===== src/rtl/egress_pkg.sv =====
`default_nettype none
// ============================================================================
// Module      : egress_pkg
// Description : Shared constants and FSM state encoding for the egress
//               arbiter and its output buffer.
// Revision    : 1.0 - initial release
// ============================================================================
package egress_pkg;

  // Default parameter values used by the arbiter
  localparam int DEFAULT_DATA_WIDTH = 8;
  localparam int DEFAULT_BURST_MAX  = 4;
  localparam int DEFAULT_CNT_WIDTH  = 16;

  // Burst counter width, wide enough for the largest legal burst (15)
  localparam int BURST_W = 4;

  // Arbiter FSM states
  typedef enum logic [1:0] {
    IDLE   = 2'd0,
    SERVE0 = 2'd1,
    SERVE1 = 2'd2
  } egress_state_t;

  // Map a source index onto the matching SERVE state
  function automatic egress_state_t serve_state(input logic src);
    return src ? SERVE1 : SERVE0;
  endfunction

endpackage : egress_pkg
`default_nettype wire


===== src/rtl/egress_out_buf.sv =====
`default_nettype none
// ============================================================================
// Module      : egress_out_buf
// Description : Two-entry in-order buffer of {src, data} words feeding the
//               egress output. Head entry is always presented on the output.
//               The writer guarantees it never writes when full.
// Revision    : 1.0 - initial release
// ============================================================================
module egress_out_buf #(
  parameter int DATA_WIDTH = 8
) (
  input  logic                  clk,
  input  logic                  reset,
  input  logic                  wr_en,
  input  logic                  wr_src,
  input  logic [DATA_WIDTH-1:0] wr_data,
  input  logic                  rd_en,
  output logic [1:0]            count,
  output logic                  head_valid,
  output logic                  head_src,
  output logic [DATA_WIDTH-1:0] head_data
);

  logic                  src_q  [2];
  logic [DATA_WIDTH-1:0] data_q [2];
  logic                  head_ptr;
  logic                  tail_ptr;
  logic                  rd_ok;

  // A read is only meaningful when there is a word at the head
  assign rd_ok      = rd_en && (count != 2'd0);
  assign head_valid = (count != 2'd0);
  assign head_src   = src_q[head_ptr];
  assign head_data  = data_q[head_ptr];

  // Storage, pointers and occupancy; reset discards every buffered word
  always_ff @(posedge clk or posedge reset) begin
    if (reset) begin
      src_q[0]  <= 1'b0;
      src_q[1]  <= 1'b0;
      data_q[0] <= '0;
      data_q[1] <= '0;
      head_ptr  <= 1'b0;
      tail_ptr  <= 1'b0;
      count     <= 2'd0;
    end else begin
      if (wr_en) begin
        src_q[tail_ptr]  <= wr_src;
        data_q[tail_ptr] <= wr_data;
        tail_ptr         <= ~tail_ptr;
      end
      if (rd_ok) begin
        head_ptr <= ~head_ptr;
      end
      case ({wr_en, rd_ok})
        2'b10:   count <= count + 2'd1;
        2'b01:   count <= count - 2'd1;
        default: count <= count;
      endcase
    end
  end

endmodule : egress_out_buf
`default_nettype wire


===== src/rtl/egress_arbiter.sv =====
`default_nettype none
// ============================================================================
// Module      : egress_arbiter
// Description : Bursting round-robin arbiter draining two egress FIFOs into
//               a two-entry ordered output buffer with valid/ready output.
//               Optional per-source delivery counters are built when the
//               macro EGRESS_STATS_EN is defined.
// Revision    : 1.0 - initial release
// ============================================================================
module egress_arbiter
  import egress_pkg::*;
#(
  parameter int DATA_WIDTH = DEFAULT_DATA_WIDTH,
  parameter int BURST_MAX  = DEFAULT_BURST_MAX,
  parameter int CNT_WIDTH  = DEFAULT_CNT_WIDTH
) (
  input  logic                  clk,
  input  logic                  reset,
  input  logic                  empty_e0,
  input  logic                  empty_e1,
  input  logic [DATA_WIDTH-1:0] data_e0,
  input  logic [DATA_WIDTH-1:0] data_e1,
  input  logic                  ready_out,
`ifdef EGRESS_STATS_EN
  output logic [CNT_WIDTH-1:0]  cnt_e0,
  output logic [CNT_WIDTH-1:0]  cnt_e1,
`endif
  output logic                  pop_e0,
  output logic                  pop_e1,
  output logic [DATA_WIDTH-1:0] data_out,
  output logic                  valid_out,
  output logic                  src_out
);

  localparam logic [BURST_W-1:0] BURST_LIM = BURST_W'(BURST_MAX);

  egress_state_t         state;
  egress_state_t         state_nxt;
  logic [BURST_W-1:0]    burst;
  logic                  burst_clr;
  logic                  last_src;
  logic                  grant_upd;
  logic                  grant_src;
  logic                  inflight;
  logic                  inflight_src;
  logic [1:0]            buf_count;
  logic                  xfer;
  logic [2:0]            fill;
  logic                  space;
  logic [DATA_WIDTH-1:0] wr_data;

  // Words committed to the buffer after this cycle; a new pop must keep it below 2
  assign xfer    = valid_out & ready_out;
  assign fill    = {1'b0, buf_count} + {2'b00, inflight} - {2'b00, xfer};
  assign space   = (fill < 3'd2);
  assign wr_data = inflight_src ? data_e1 : data_e0;

  egress_out_buf #(
    .DATA_WIDTH (DATA_WIDTH)
  ) u_out_buf (
    .clk        (clk),
    .reset      (reset),
    .wr_en      (inflight),
    .wr_src     (inflight_src),
    .wr_data    (wr_data),
    .rd_en      (xfer),
    .count      (buf_count),
    .head_valid (valid_out),
    .head_src   (src_out),
    .head_data  (data_out)
  );

  // Next-state, pop strobes and grant bookkeeping
  always_comb begin
    state_nxt = state;
    pop_e0    = 1'b0;
    pop_e1    = 1'b0;
    burst_clr = 1'b0;
    grant_upd = 1'b0;
    grant_src = last_src;
    case (state)
      IDLE: begin
        // With both pending, the source not served last wins
        if (!empty_e0 && (empty_e1 || last_src)) begin
          state_nxt = SERVE0;
          grant_upd = 1'b1;
          grant_src = 1'b0;
          burst_clr = 1'b1;
        end else if (!empty_e1) begin
          state_nxt = SERVE1;
          grant_upd = 1'b1;
          grant_src = 1'b1;
          burst_clr = 1'b1;
        end
      end
      SERVE0: begin
        if ((burst == BURST_LIM) || empty_e0) begin
          burst_clr = 1'b1;
          if (!empty_e1) begin
            state_nxt = serve_state(1'b1);
            grant_upd = 1'b1;
            grant_src = 1'b1;
          end else if (!empty_e0) begin
            state_nxt = serve_state(1'b0);
            grant_upd = 1'b1;
            grant_src = 1'b0;
          end else begin
            state_nxt = IDLE;
          end
        end else begin
          pop_e0 = space;
        end
      end
      SERVE1: begin
        if ((burst == BURST_LIM) || empty_e1) begin
          burst_clr = 1'b1;
          if (!empty_e0) begin
            state_nxt = serve_state(1'b0);
            grant_upd = 1'b1;
            grant_src = 1'b0;
          end else if (!empty_e1) begin
            state_nxt = serve_state(1'b1);
            grant_upd = 1'b1;
            grant_src = 1'b1;
          end else begin
            state_nxt = IDLE;
          end
        end else begin
          pop_e1 = space;
        end
      end
      default: begin
        state_nxt = IDLE;
        burst_clr = 1'b1;
      end
    endcase
  end

  // State, burst count, last grant and the in-flight pop marker
  always_ff @(posedge clk or posedge reset) begin
    if (reset) begin
      state        <= IDLE;
      burst        <= '0;
      last_src     <= 1'b1;
      inflight     <= 1'b0;
      inflight_src <= 1'b0;
    end else begin
      state <= state_nxt;
      if (burst_clr) begin
        burst <= '0;
      end else if (pop_e0 || pop_e1) begin
        burst <= burst + 1'b1;
      end
      if (grant_upd) begin
        last_src <= grant_src;
      end
      inflight     <= pop_e0 | pop_e1;
      inflight_src <= pop_e1;
    end
  end

`ifdef EGRESS_STATS_EN
  // Saturating count of words delivered per source
  always_ff @(posedge clk or posedge reset) begin
    if (reset) begin
      cnt_e0 <= '0;
      cnt_e1 <= '0;
    end else if (xfer) begin
      if (!src_out && (cnt_e0 != '1)) begin
        cnt_e0 <= cnt_e0 + 1'b1;
      end
      if (src_out && (cnt_e1 != '1)) begin
        cnt_e1 <= cnt_e1 + 1'b1;
      end
    end
  end
`endif

endmodule : egress_arbiter
`default_nettype wire


===== config.mk =====
export PLATFORM = ihp-sg13g2
export DESIGN_NAME = egress_arbiter
export DESIGN_NICKNAME = d
export VERILOG_FILES = /design/src/rtl/egress_pkg.sv /design/src/rtl/egress_out_buf.sv /design/src/rtl/egress_arbiter.sv
export SDC_FILE = /design/constraint.sdc
export NUM_CORES = 1
export LEC_CHECK = 0
export BUFFER_PORTS_ARGS = -buffer_cell sg13g2_buf_2
export CAP_MARGIN = 20
export CORE_ASPECT_RATIO = 1.4
export CORE_MARGIN = 24
export CORE_UTILIZATION = 45
export CTS_CLUSTER_SIZE = 7
export DETAILED_ROUTE_END_ITERATION = 12
export HOLD_SLACK_MARGIN = 0.12
export PLACE_DENSITY = 0.68
export SYNTH_ARGS = -nofsm -noshare
export SYNTH_HDL_FRONTEND = slang
export SYNTH_SLANG_ARGS = --single-unit

===== constraint.sdc =====
create_clock -name clk -period 1.4 [get_ports clk]
set_input_delay 0.07 -clock clk [delete_from_list [all_inputs] [get_ports clk]]
set_output_delay 0.07 -clock clk [all_outputs]
set_load 0.02 [all_outputs]

==> reports/results.txt, run 1 <==
run status -> complete, no violations
IO Count -> 33
Max clock buf depth -> 2
cell count after placement -> 214
worst path cell trace -> or2_1, o21ai_1, a21oi_1, nor3_1, dlygate4sd3_1
HP Class -> input port to register
tightest slew margin relative to the limit -> 0.8735
clock skew -> 0.006541 ns
Iter 0 DRT Violations -> 93
Mapped Nets -> 196
area grow syn2layout -> 22.13%
Starting Density -> 0.4728
Worst path slowest cell -> dlygate4sd3_1
Detailed Place HPWL -> 4269 um
Core ar. -> 6140 um^2
area share of the largest cell type after synthesis -> 0.5231
final worst path period share -> 0.8884
pins over their fanout limit -> 0
Area contributors post-synth -> dfrbpq_1 52%, mux2_1 7.5%, a21oi_1 6.9%
Total Routing Usage GR -> 0.04740
fin crit period -> 1.244 ns
Setup crit start kind -> register
FF-to-FF path depth -> 5
synth unique cells -> 26
GP Congestion -> 0.5401
Hold-fix buffers, CTS -> 11
layout cell share with drive strength beyond 1 -> 0.1915
full die area -> 16570 um^2
DRC errors left -> 0
worst-path maximum fanout -> 6
top post-synthesis cells by count -> 31 x dfrbpq_1, 22 x a21oi_1, 18 x o21ai_1
synthesized instance count -> 175
clk root buf -> buf_4
Seq/Total Area, Yosys -> 0.5231
clk slew on worst S/H paths -> 0.04 ns
DRT Pass-1 Iters -> 4
Post-synth top flop -> dfrbpq_1
die width -> 115.9 um
Non-Filler Instances -> 235
TritonCTS clock tree -> done
CP delay by family, top -> buffers and inverters
final setup TNS -> 0 ns
Post-CTS Setup Bufs -> 0
area leader, netlist -> dfrbpq_1
Worst Max-Slew Pin Slew -> 0.3172 ns
register bit total from synthesis -> 31
first-pass GRT wire length -> 8524 um
site row count -> 24
Ant. Diodes -> 0
Fin. Hold Viols -> 0
final core occ -> 0.5774
final setup violation count -> 0
WL/cell -> 23.29 um
drt via density -> 5.889
tapcell count -> 0
yosys warns -> 1
worst hold path cell count -> 4
fmax -> 804.0 MHz
die height -> 143.0 um
Cell Area, Synth -> 2903 um^2
Sink Count -> 31
Total Wirelength -> 5473 um
H-tree level count -> 3
Vias -> 1384
initial antenna violation count -> 0
mean post-synth cell area -> 16.59 um^2
max_cap viols -> 0
Worst-Skew Late Latency -> 0.22 ns
post-route ant nets -> 0
largest net degree at the start of global routing -> 9
Power Density -> 869.2 nW/um^2
CP max stage delay -> 0.38 ns
Worst Setup End Kind -> register
Setup Crit Path Kind -> register to register
CTS resizes -> 0
Final Max Tran Viols -> 0
worst path buffer plus inverter count -> 1
CP Data Required Time -> 1.50 ns
Pleak -> 0.1828 uW
CP arrival -> 1.34 ns
worst vdd ir -> 5.344 mV
Final nets -> 257
unrepaired setup endpoints after global routing -> false
GRT overflow -> 0
Critical Path Stages -> 5
reg-to-reg slack, setup -> 0.16 ns
most common cell in the netlist -> dfrbpq_1
IO buf count -> 32
vias in the first global route -> 1371
total CTS buffers -> 9
[power by group]
group / internal [uW] / total (uW) / switching (uW)
logic: 428 / 880 / 452
registers: 1620 / 1750 / 129
clock network: 237 / 451 / 214
[cell type report]
| cell class | instances | area (um^2) |
|---|---|---|
| fillers | 342 | 2595 |
| flip-flops and latches | 31 | 1519 |
| multi-input cells | 127 | 1263 |
| repair buffers | 57 | 573.4 |
| clock buffers | 9 | 130.6 |
| inverters | 10 | 54.43 |
| clock inverters | 1 | 5.443 |
[placed cells by master (no fill, tap or decap), types with 3 or more instances in the layout]
| master | netlist | routed |
|---|---|---|
| a21oi_1 | 22 | 22 |
| buf_1 | 6 | 13 |
| buf_2 | 0 | 33 |
| buf_4 | 0 | 9 |
| dfrbpq_1 | 31 | 31 |
| dlygate4sd3_1 | 0 | 11 |
| inv_1 | 10 | 11 |
| mux2_1 | 12 | 12 |
| nand2_1 | 17 | 17 |
| nand2b_1 | 4 | 4 |
| nand3_1 | 3 | 3 |
| nor2_1 | 15 | 15 |
| nor2b_1 | 15 | 15 |
| o21ai_1 | 18 | 18 |
| xnor2_1 | 4 | 4 |
[per-stage QoR]
step / area (um^2) / worst slack (ns) / total power (uW) / hold slack [ns]
after floorplan: 2903 / 0.4667 / 2325 / 0.1287
after global placement: 3230 / 0.3439 / 2601 / 0.2463
after detailed placement: 3230 / 0.2835 / 2636 / 0.2512
after CTS: 3545 / 0.1553 / 3112 / 0.1210
after global routing: 3545 / 0.07017 / 3239 / 0.1336
final: 3545 / 0.1562 / 3082 / 0.1365
[final timing paths]
| path | from | endpoint |
|---|---|---|
| max | burst[0] | state[1] |
| max in group asynchronous | reset | burst[1] |
| min | empty_e0 | last_src |
| max reg2reg | burst[0] | state[1] |
| min reg2reg | u_out_buf.data_q[3] | u_out_buf.data_q[3] |
| min in group asynchronous | reset | u_out_buf.data_q[8] |
[worst register-to-register path, stage delays in order, from the launching register on]
cell and delay [ns]:
dfrbpq_1 0.21, or2_1 0.13, o21ai_1 0.20, a21oi_1 0.12, nor3_1 0.09, dlygate4sd3_1 0.38
[layer usage]
metal / track usage / wire length, um / up-vias / share of wire
Metal5: 0 / 0 / - / 0
Metal3: 0.06624 / 2259 / 23 / 0.41
Metal1: - / - / 733 / -
Metal2: 0.1331 / 3093 / 628 / 0.57
Metal4: 0 / 120 / 0 / 0.022
[registers in the layout (all words and copies together) (netlist names)]
register / cells
u_out_buf.data_q: 16
burst: 4
u_out_buf.tail_ptr: 1
state: 2
last_src: 1
inflight: 1
u_out_buf.head_ptr: 1
inflight_src: 1
u_out_buf.count: 2
u_out_buf.src_q: 2
[logic make-up after synthesis]
logic type                synth area share
AOI/OAI and AO/OA                   0.1419
xor gates and xnor gates           0.02500
buffers and inverters              0.04188
DFF                                 0.5231
muxes                              0.07500
and+or+nand+nor                     0.1931
Note: power is estimated with default switching activity, not from simulation.
==> inputs of run 2 (changes only) <==
--- a/config.mk
+++ b/config.mk
@@ -5,15 +5,14 @@
 export SDC_FILE = /design/constraint.sdc
 export NUM_CORES = 1
 export LEC_CHECK = 0
+export ABC_AREA = 1
 export BUFFER_PORTS_ARGS = -buffer_cell sg13g2_buf_2
 export CAP_MARGIN = 20
-export CORE_ASPECT_RATIO = 1.4
-export CORE_MARGIN = 24
-export CORE_UTILIZATION = 45
+export CORE_UTILIZATION = 59
 export CTS_CLUSTER_SIZE = 7
 export DETAILED_ROUTE_END_ITERATION = 12
 export HOLD_SLACK_MARGIN = 0.12
-export PLACE_DENSITY = 0.68
+export PLACE_DENSITY = 0.86
 export SYNTH_ARGS = -nofsm -noshare
 export SYNTH_HDL_FRONTEND = slang
 export SYNTH_SLANG_ARGS = --single-unit
==> run 2 against run 1 <==
  * Synthesized area down 0.37%
  * First-iteration DRC count down 11%
  * Fmax up 12%
  * Synthesized cell count up 0.57%
  * Count of clock-buffer cells in the layout unchanged
  * Routed wire length down 6.0%
  * Sequential power up 9.7%
  * Sequential share of layout area up 1.9 points
  * Critical endpoint is now pop_e0
==> reports/results.txt, run 2 <==
Area contributors post-synth -> dfrbpq_1 53%, mux2_1 11%, nand2_1 10%
reg-to-reg endpoint -> burst[2]
Total Routing Usage GR -> 0.07145
Seq/Total Area, Yosys -> 0.5251
Total Wirelength -> 5142 um
WL/cell -> 22.75 um
Sink Count -> 31
Iter 0 DRT Violations -> 83
run status -> complete, no violations
unrepaired setup endpoints after global routing -> false
tightest slew margin relative to the limit -> 0.8985
synth unique cells -> 21
pins over their fanout limit -> 0
Hold-fix buffers, CTS -> 2
sequential power share -> 0.548
Worst Hold End -> u_out_buf.data_q[9]
drt via density -> 5.903
TritonCTS clock tree -> done
Largest Register -> u_out_buf.data_q
IO Count -> 33
Max clock buf depth -> 2
Sw Share -> 0.2892
area grow syn2layout -> 17.31%
Sw Pwr -> 1014 uW
H-tree level count -> 3
Starting Density -> 0.6107
CP arrival -> 1.04 ns
Worst Setup End Kind -> output pin
clk slew on worst S/H paths -> 0.04 ns
Worst Max-Slew Pin Slew -> 0.2544 ns
yosys warns -> 1
final worst path period share -> 0.7908
HP Class -> input port to register
fin crit period -> 1.107 ns
Mapped Nets -> 197
most common cell in the netlist -> nand2_1
Cell Area, Synth -> 2892 um^2
combinational share of power -> 0.330
site row count -> 18
fmax -> 903.2 MHz
full die area -> 11030 um^2
mean post-synth cell area -> 16.43 um^2
Setup Crit Path Kind -> register to output pin
GRT overflow -> 0
worst vdd ir -> 15.57 mV
DRC errors left -> 0
initial antenna violation count -> 0
worst-path maximum fanout -> 4
final setup TNS -> 0 ns
Fin. Hold Viols -> 0
number of flip-flops in the largest register -> 16
hold path startpoint -> data_e1[1]
Most Frequent Cell on Critical Path -> nor2_2
area share of the largest cell type after synthesis -> 0.5251
final core occ -> 0.7165
worst hold path cell count -> 4
Internal -> 2493 uW
worst r2r src -> state[0]
Pleak -> 0.1028 uW
CTS resizes -> 0
Setup crit start kind -> register
layout cell share with drive strength beyond 1 -> 0.2522
synthesized instance count -> 176
Post-synth top flop -> dfrbpq_1
Final Max Tran Viols -> 0
FF-to-FF path depth -> 6
Vias -> 1334
Final nets -> 248
CP Data Required Time -> 1.33 ns
Core ar. -> 4736 um^2
largest net degree at the start of global routing -> 9
clock skew -> 0.004921 ns
total CTS buffers -> 9
clk root buf -> buf_4
Detailed Place HPWL -> 4061 um
leading registers by flop count -> u_out_buf.data_q x16, burst x4
max_cap viols -> 0
post-route ant nets -> 0
Ant. Diodes -> 0
GP Congestion -> 0.5087
Clk pwr share -> 0.123
vias in the first global route -> 1397
DRT Pass-1 Iters -> 4
reg-to-reg slack, setup -> 0.38 ns
final setup violation count -> 0
worst path cell trace -> inv_4, nor2_2, nand3_1, nor2_2, buf_2
register bit total from synthesis -> 31
first-pass GRT wire length -> 8488 um
Worst path slowest cell -> dfrbpq_1
most frequent cells in the layout -> 41 x nand2_1, 32 x buf_2, 31 x dfrbpq_1
Worst-Skew Late Latency -> 0.21 ns
most common cell after layout, fill and taps aside -> nand2_1
Post-CTS Setup Bufs -> 0
top post-synthesis cells by count -> 41 x nand2_1, 31 x dfrbpq_1, 22 x o21ai_1
Power Density -> 1034 nW/um^2
area leader, netlist -> dfrbpq_1
IO buf count -> 32
die height -> 105.0 um
tapcell count -> 0
die width -> 105.0 um
CP max stage delay -> 0.24 ns
-- run 2: how the worst max path moves through the flow --
stage / start / endpoint / cells past startpoint
final: state[0] / pop_e0 / 5
after global routing: state[0] / pop_e0 / 5
after CTS: state[0] / pop_e0 / 5
after detailed placement: state[0] / burst[2] / 6
after global placement: state[0] / burst[0] / 6
after floorplan: state[0] / burst[0] / 7
-- run 2: power by group through the flow --
stage	clock network [uW]	logic, uW	registers (uW)
3_5_place_dp	0	1150	1930
6_report	430	1160	1920
3_3_place_gp	0	1100	1920
5_1_grt	483	1290	1950
2_1_floorplan	0	843	1870
4_1_cts	442	1160	1920
-- run 2: kinds of logic after synthesis --
kind of cell	share of synthesized area
AO/OA/AOI/OAI	0.08846
XOR/XNOR	0.02509
buffers and inverters	0.05772
flip-flops	0.5251
multiplexers	0.1066
AND/OR/NAND/NOR	0.1970
-- run 2: stage by stage --
step / area [um^2] / std cells / total power [uW] / setup slack [ns] / hold slack, ns
2_1_floorplan: 2892 / 176 / 2712 / 0.4848 / 0.2115
3_3_place_gp: 3224 / 214 / 3021 / 0.5017 / 0.2757
3_5_place_dp: 3224 / 214 / 3083 / 0.3869 / 0.2826
4_1_cts: 3393 / 226 / 3528 / 0.2836 / 0.1395
5_1_grt: 3393 / 226 / 3720 / 0.1964 / 0.1383
6_report: 3393 / 226 / 3508 / 0.2929 / 0.1475
-- run 2: area by class of cell --
class	count	area [um^2]
sequential	31	1519
fill	227	1343
multi-input combinational	118	1207
timing repair buffer	44	395.5
inverter	23	136.1
clock buffer	9	130.6
clock inverter	1	5.443
-- run 2: worst max-delay path, delay by kind of cell (launching register included) --
family	cells	cell delay, ns
AND/OR/NAND/NOR	3	0.42
flip-flops	1	0.24
buffers and inverters	2	0.16
-- run 2: layer usage --
| layer | part of all wire | global-route usage | wire length, um | up-vias |
|---|---|---|---|---|
| Metal3 | 0.40 | 0.1012 | 2081 | 42 |
| Metal1 | - | - | - | 696 |
| Metal2 | 0.55 | 0.1957 | 2834 | 596 |
| Metal5 | 0 | 0 | 0 | - |
| Metal4 | 0.044 | 0.001340 | 225 | 0 |
==> inputs of run 3 (changes only) <==
--- a/config.mk
+++ b/config.mk
@@ -5,14 +5,15 @@
 export SDC_FILE = /design/constraint.sdc
 export NUM_CORES = 1
 export LEC_CHECK = 0
-export ABC_AREA = 1
+export ABC_AREA = 0
 export BUFFER_PORTS_ARGS = -buffer_cell sg13g2_buf_2
 export CAP_MARGIN = 20
-export CORE_UTILIZATION = 59
+export CORE_ASPECT_RATIO = 1.4
+export CORE_UTILIZATION = 50
 export CTS_CLUSTER_SIZE = 7
 export DETAILED_ROUTE_END_ITERATION = 12
 export HOLD_SLACK_MARGIN = 0.12
-export PLACE_DENSITY = 0.86
+export PLACE_DENSITY = 0.77
 export SYNTH_ARGS = -nofsm -noshare
 export SYNTH_HDL_FRONTEND = slang
 export SYNTH_SLANG_ARGS = --single-unit
==> constraint.sdc (replaced) <==
create_clock -name clk -period 0.9 [get_ports clk]
set_input_delay 0.045 -clock clk [delete_from_list [all_inputs] [get_ports clk]]
set_output_delay 0.045 -clock clk [all_outputs]
set_load 0.02 [all_outputs]
==> run 3 against run 2 <==
  * The flow now finishes with violations (negative setup slack)
  * Largest power group unchanged
  * Setup slack lost 0.42 ns
  * Combinational power is 43% higher
  * Count of clock-buffer cells in the layout increased by 6
  * Clock skew is essentially flat
  * Die area rose by 13%
  * Hold slack worse by 0.024 ns
  * Critical endpoint is now pop_e1
  * Critical path depth increased by 1
  * Clock power increased by 81%
  * Routed wire length increased by 25%
  * Total power up 48%
==> reports/results.txt, run 3 (synthesized netlist as in run 1, its figures left out) <==
Final Max Tran Viols -> 0
area grow syn2layout -> 42.81%
Non-Filler Instances -> 283
GRT overflow -> 0
setup ws final -> -0.1302 ns
worst vdd ir -> 11.26 mV
die height -> 125.2 um
Worst Setup End Kind -> output pin
Vias -> 1632
TritonCTS clock tree -> done
Worst path slowest cell -> dfrbpq_2
Max clock buf depth -> 2
Power Density -> 1252 nW/um^2
max_cap viols -> 0
tightest slew margin relative to the limit -> 0.9095
site row count -> 23
Pleak -> 0.1205 uW
H-tree level count -> 3
clock skew -> 0.005092 ns
Worst Max-Slew Pin Slew -> 0.2269 ns
die width -> 99.40 um
pins over their fanout limit -> 0
Starting Density -> 0.5230
Worst-Skew Late Latency -> 0.22 ns
Sink Count -> 31
worst path buffer plus inverter count -> 2
Largest Register -> u_out_buf.data_q
cell count after placement -> 235
drt via density -> 5.767
fin crit period -> 1.030 ns
clk root buf -> buf_4
clk slew on worst S/H paths -> 0.04 ns
Setup Crit Path Kind -> register to output pin
final setup violation count -> 8
Total Routing Usage GR -> 0.07175
IO Count -> 33
CP max stage delay -> 0.19 ns
multi-input logic area -> 1325 um^2
largest net degree at the start of global routing -> 9
Ant. Diodes -> 0
HP Class -> input port to register
layout cell share with drive strength beyond 1 -> 0.2650
failing checks -> negative setup slack
worst path cell trace -> or2_1, nor2_2, nor4_2, buf_1, nor2b_2, buf_8
Iter 0 DRT Violations -> 155
initial antenna violation count -> 0
Setup crit start kind -> register
post-route ant nets -> 0
full die area -> 12440 um^2
final core occ -> 0.7470
Detailed Place HPWL -> 4228 um
pre-CTS setup slack -> -0.05305 ns
total CTS buffers -> 9
WL/cell -> 22.64 um
number of flip-flops in the largest register -> 16
worst-path maximum fanout -> 3
DRT Pass-1 Iters -> 4
final setup TNS -> -0.7421 ns
tapcell count -> 0
FF+latch area -> 1528 um^2
Final nets -> 299
most common cell after layout, fill and taps aside -> buf_1
Core ar. -> 5550 um^2
final worst path period share -> 1.145
vias in the first global route -> 1545
Fill cells -> 247
Fin. Hold Viols -> 0
fmax -> 970.7 MHz
leading registers by flop count -> u_out_buf.data_q x16, burst x4
unrepaired setup endpoints after global routing -> true
CP delay by family, top -> simple AND/OR/NAND/NOR gates
CP arrival -> 0.99 ns
hold slack -> 0.1233 ns
IO buf count -> 32
run status -> complete, but fails checks
GP Congestion -> 0.5041
first-pass GRT wire length -> 9849 um
CP Data Required Time -> 0.85 ns
most frequent cells in the layout -> 41 x buf_1, 40 x buf_2, 26 x dfrbpq_1
Total Wirelength -> 6408 um
DRC errors left -> 0
run 3: changes by cell type in the layout (fill, tap and decap cells not counted), sizes merged, moves of 5 or more:
cell and change:
nand2b +5, buf +46, mux2 -5, nand3 -7, nor2b +16, inv -13, nand2 -26, a21oi +18
dlygate4sd3 +15
run 3: where the power goes:
group,switching [uW],internal (uW),total [uW]
combinational,808,857,1660
clock,334,443,777
sequential,214,2530,2750
total,1360,3830,5190
run 3: repair_timing:
item                       4_1_cts  5_1_grt
hold endpoints to repair        21        0
setup endpoints to repair       21       23
hold buffers                    17        0
gates resized for setup         12       14
setup buffers                    7       11
pin swaps                        3        4
run 3: routing by layer:
metal	GRT usage	vias to the layer above	wire, um
Metal3	0.09672	65	2335
Metal4	0.001536	0	352
Metal5	0	-	0
Metal1	-	828	-
Metal2	0.1993	739	3719
run 3: area by class of cell:
class | instances | area share
clock buffers | 15 | 0.04201
multi-input cells | 127 | 0.3195
repair buffers | 99 | 0.2556
flip-flops and latches | 31 | 0.3685
clock inverters | 1 | 0.001313
inverters | 10 | 0.01313
run 3: worst paths after layout:
check	from	endpoint	slack, ns	cells after the start
setup / recovery	burst[1]	pop_e1	-0.13	6
hold / removal	data_e0[1]	u_out_buf.data_q[1]	0.12	4
setup reg to reg	burst[1]	burst[1]	-0.12	7
hold reg to reg	u_out_buf.data_q[1]	u_out_buf.data_q[1]	0.29	2
max in group asynchronous	reset	inflight	0.45	3
min in group asynchronous	reset	state[0]	0.15	2
run 3: worst min-delay path: cells and delay by family:
kind	cells	cell delay, ns
AND/OR/NAND/NOR	1	0.07
AO/OA/AOI/OAI	2	0.13
buffers and inverters	1	0.06
run 3: metrics by stage:
| stage | cell area [um^2] | power (uW) |
|---|---|---|
| 2_1_floorplan | 2914 | 3628 |
| 3_3_place_gp | 3449 | 4099 |
| 3_5_place_dp | 3449 | 4173 |
| 4_1_cts | 4023 | 5083 |
| 5_1_grt | 4146 | 5446 |
| 6_report | 4146 | 5189 |
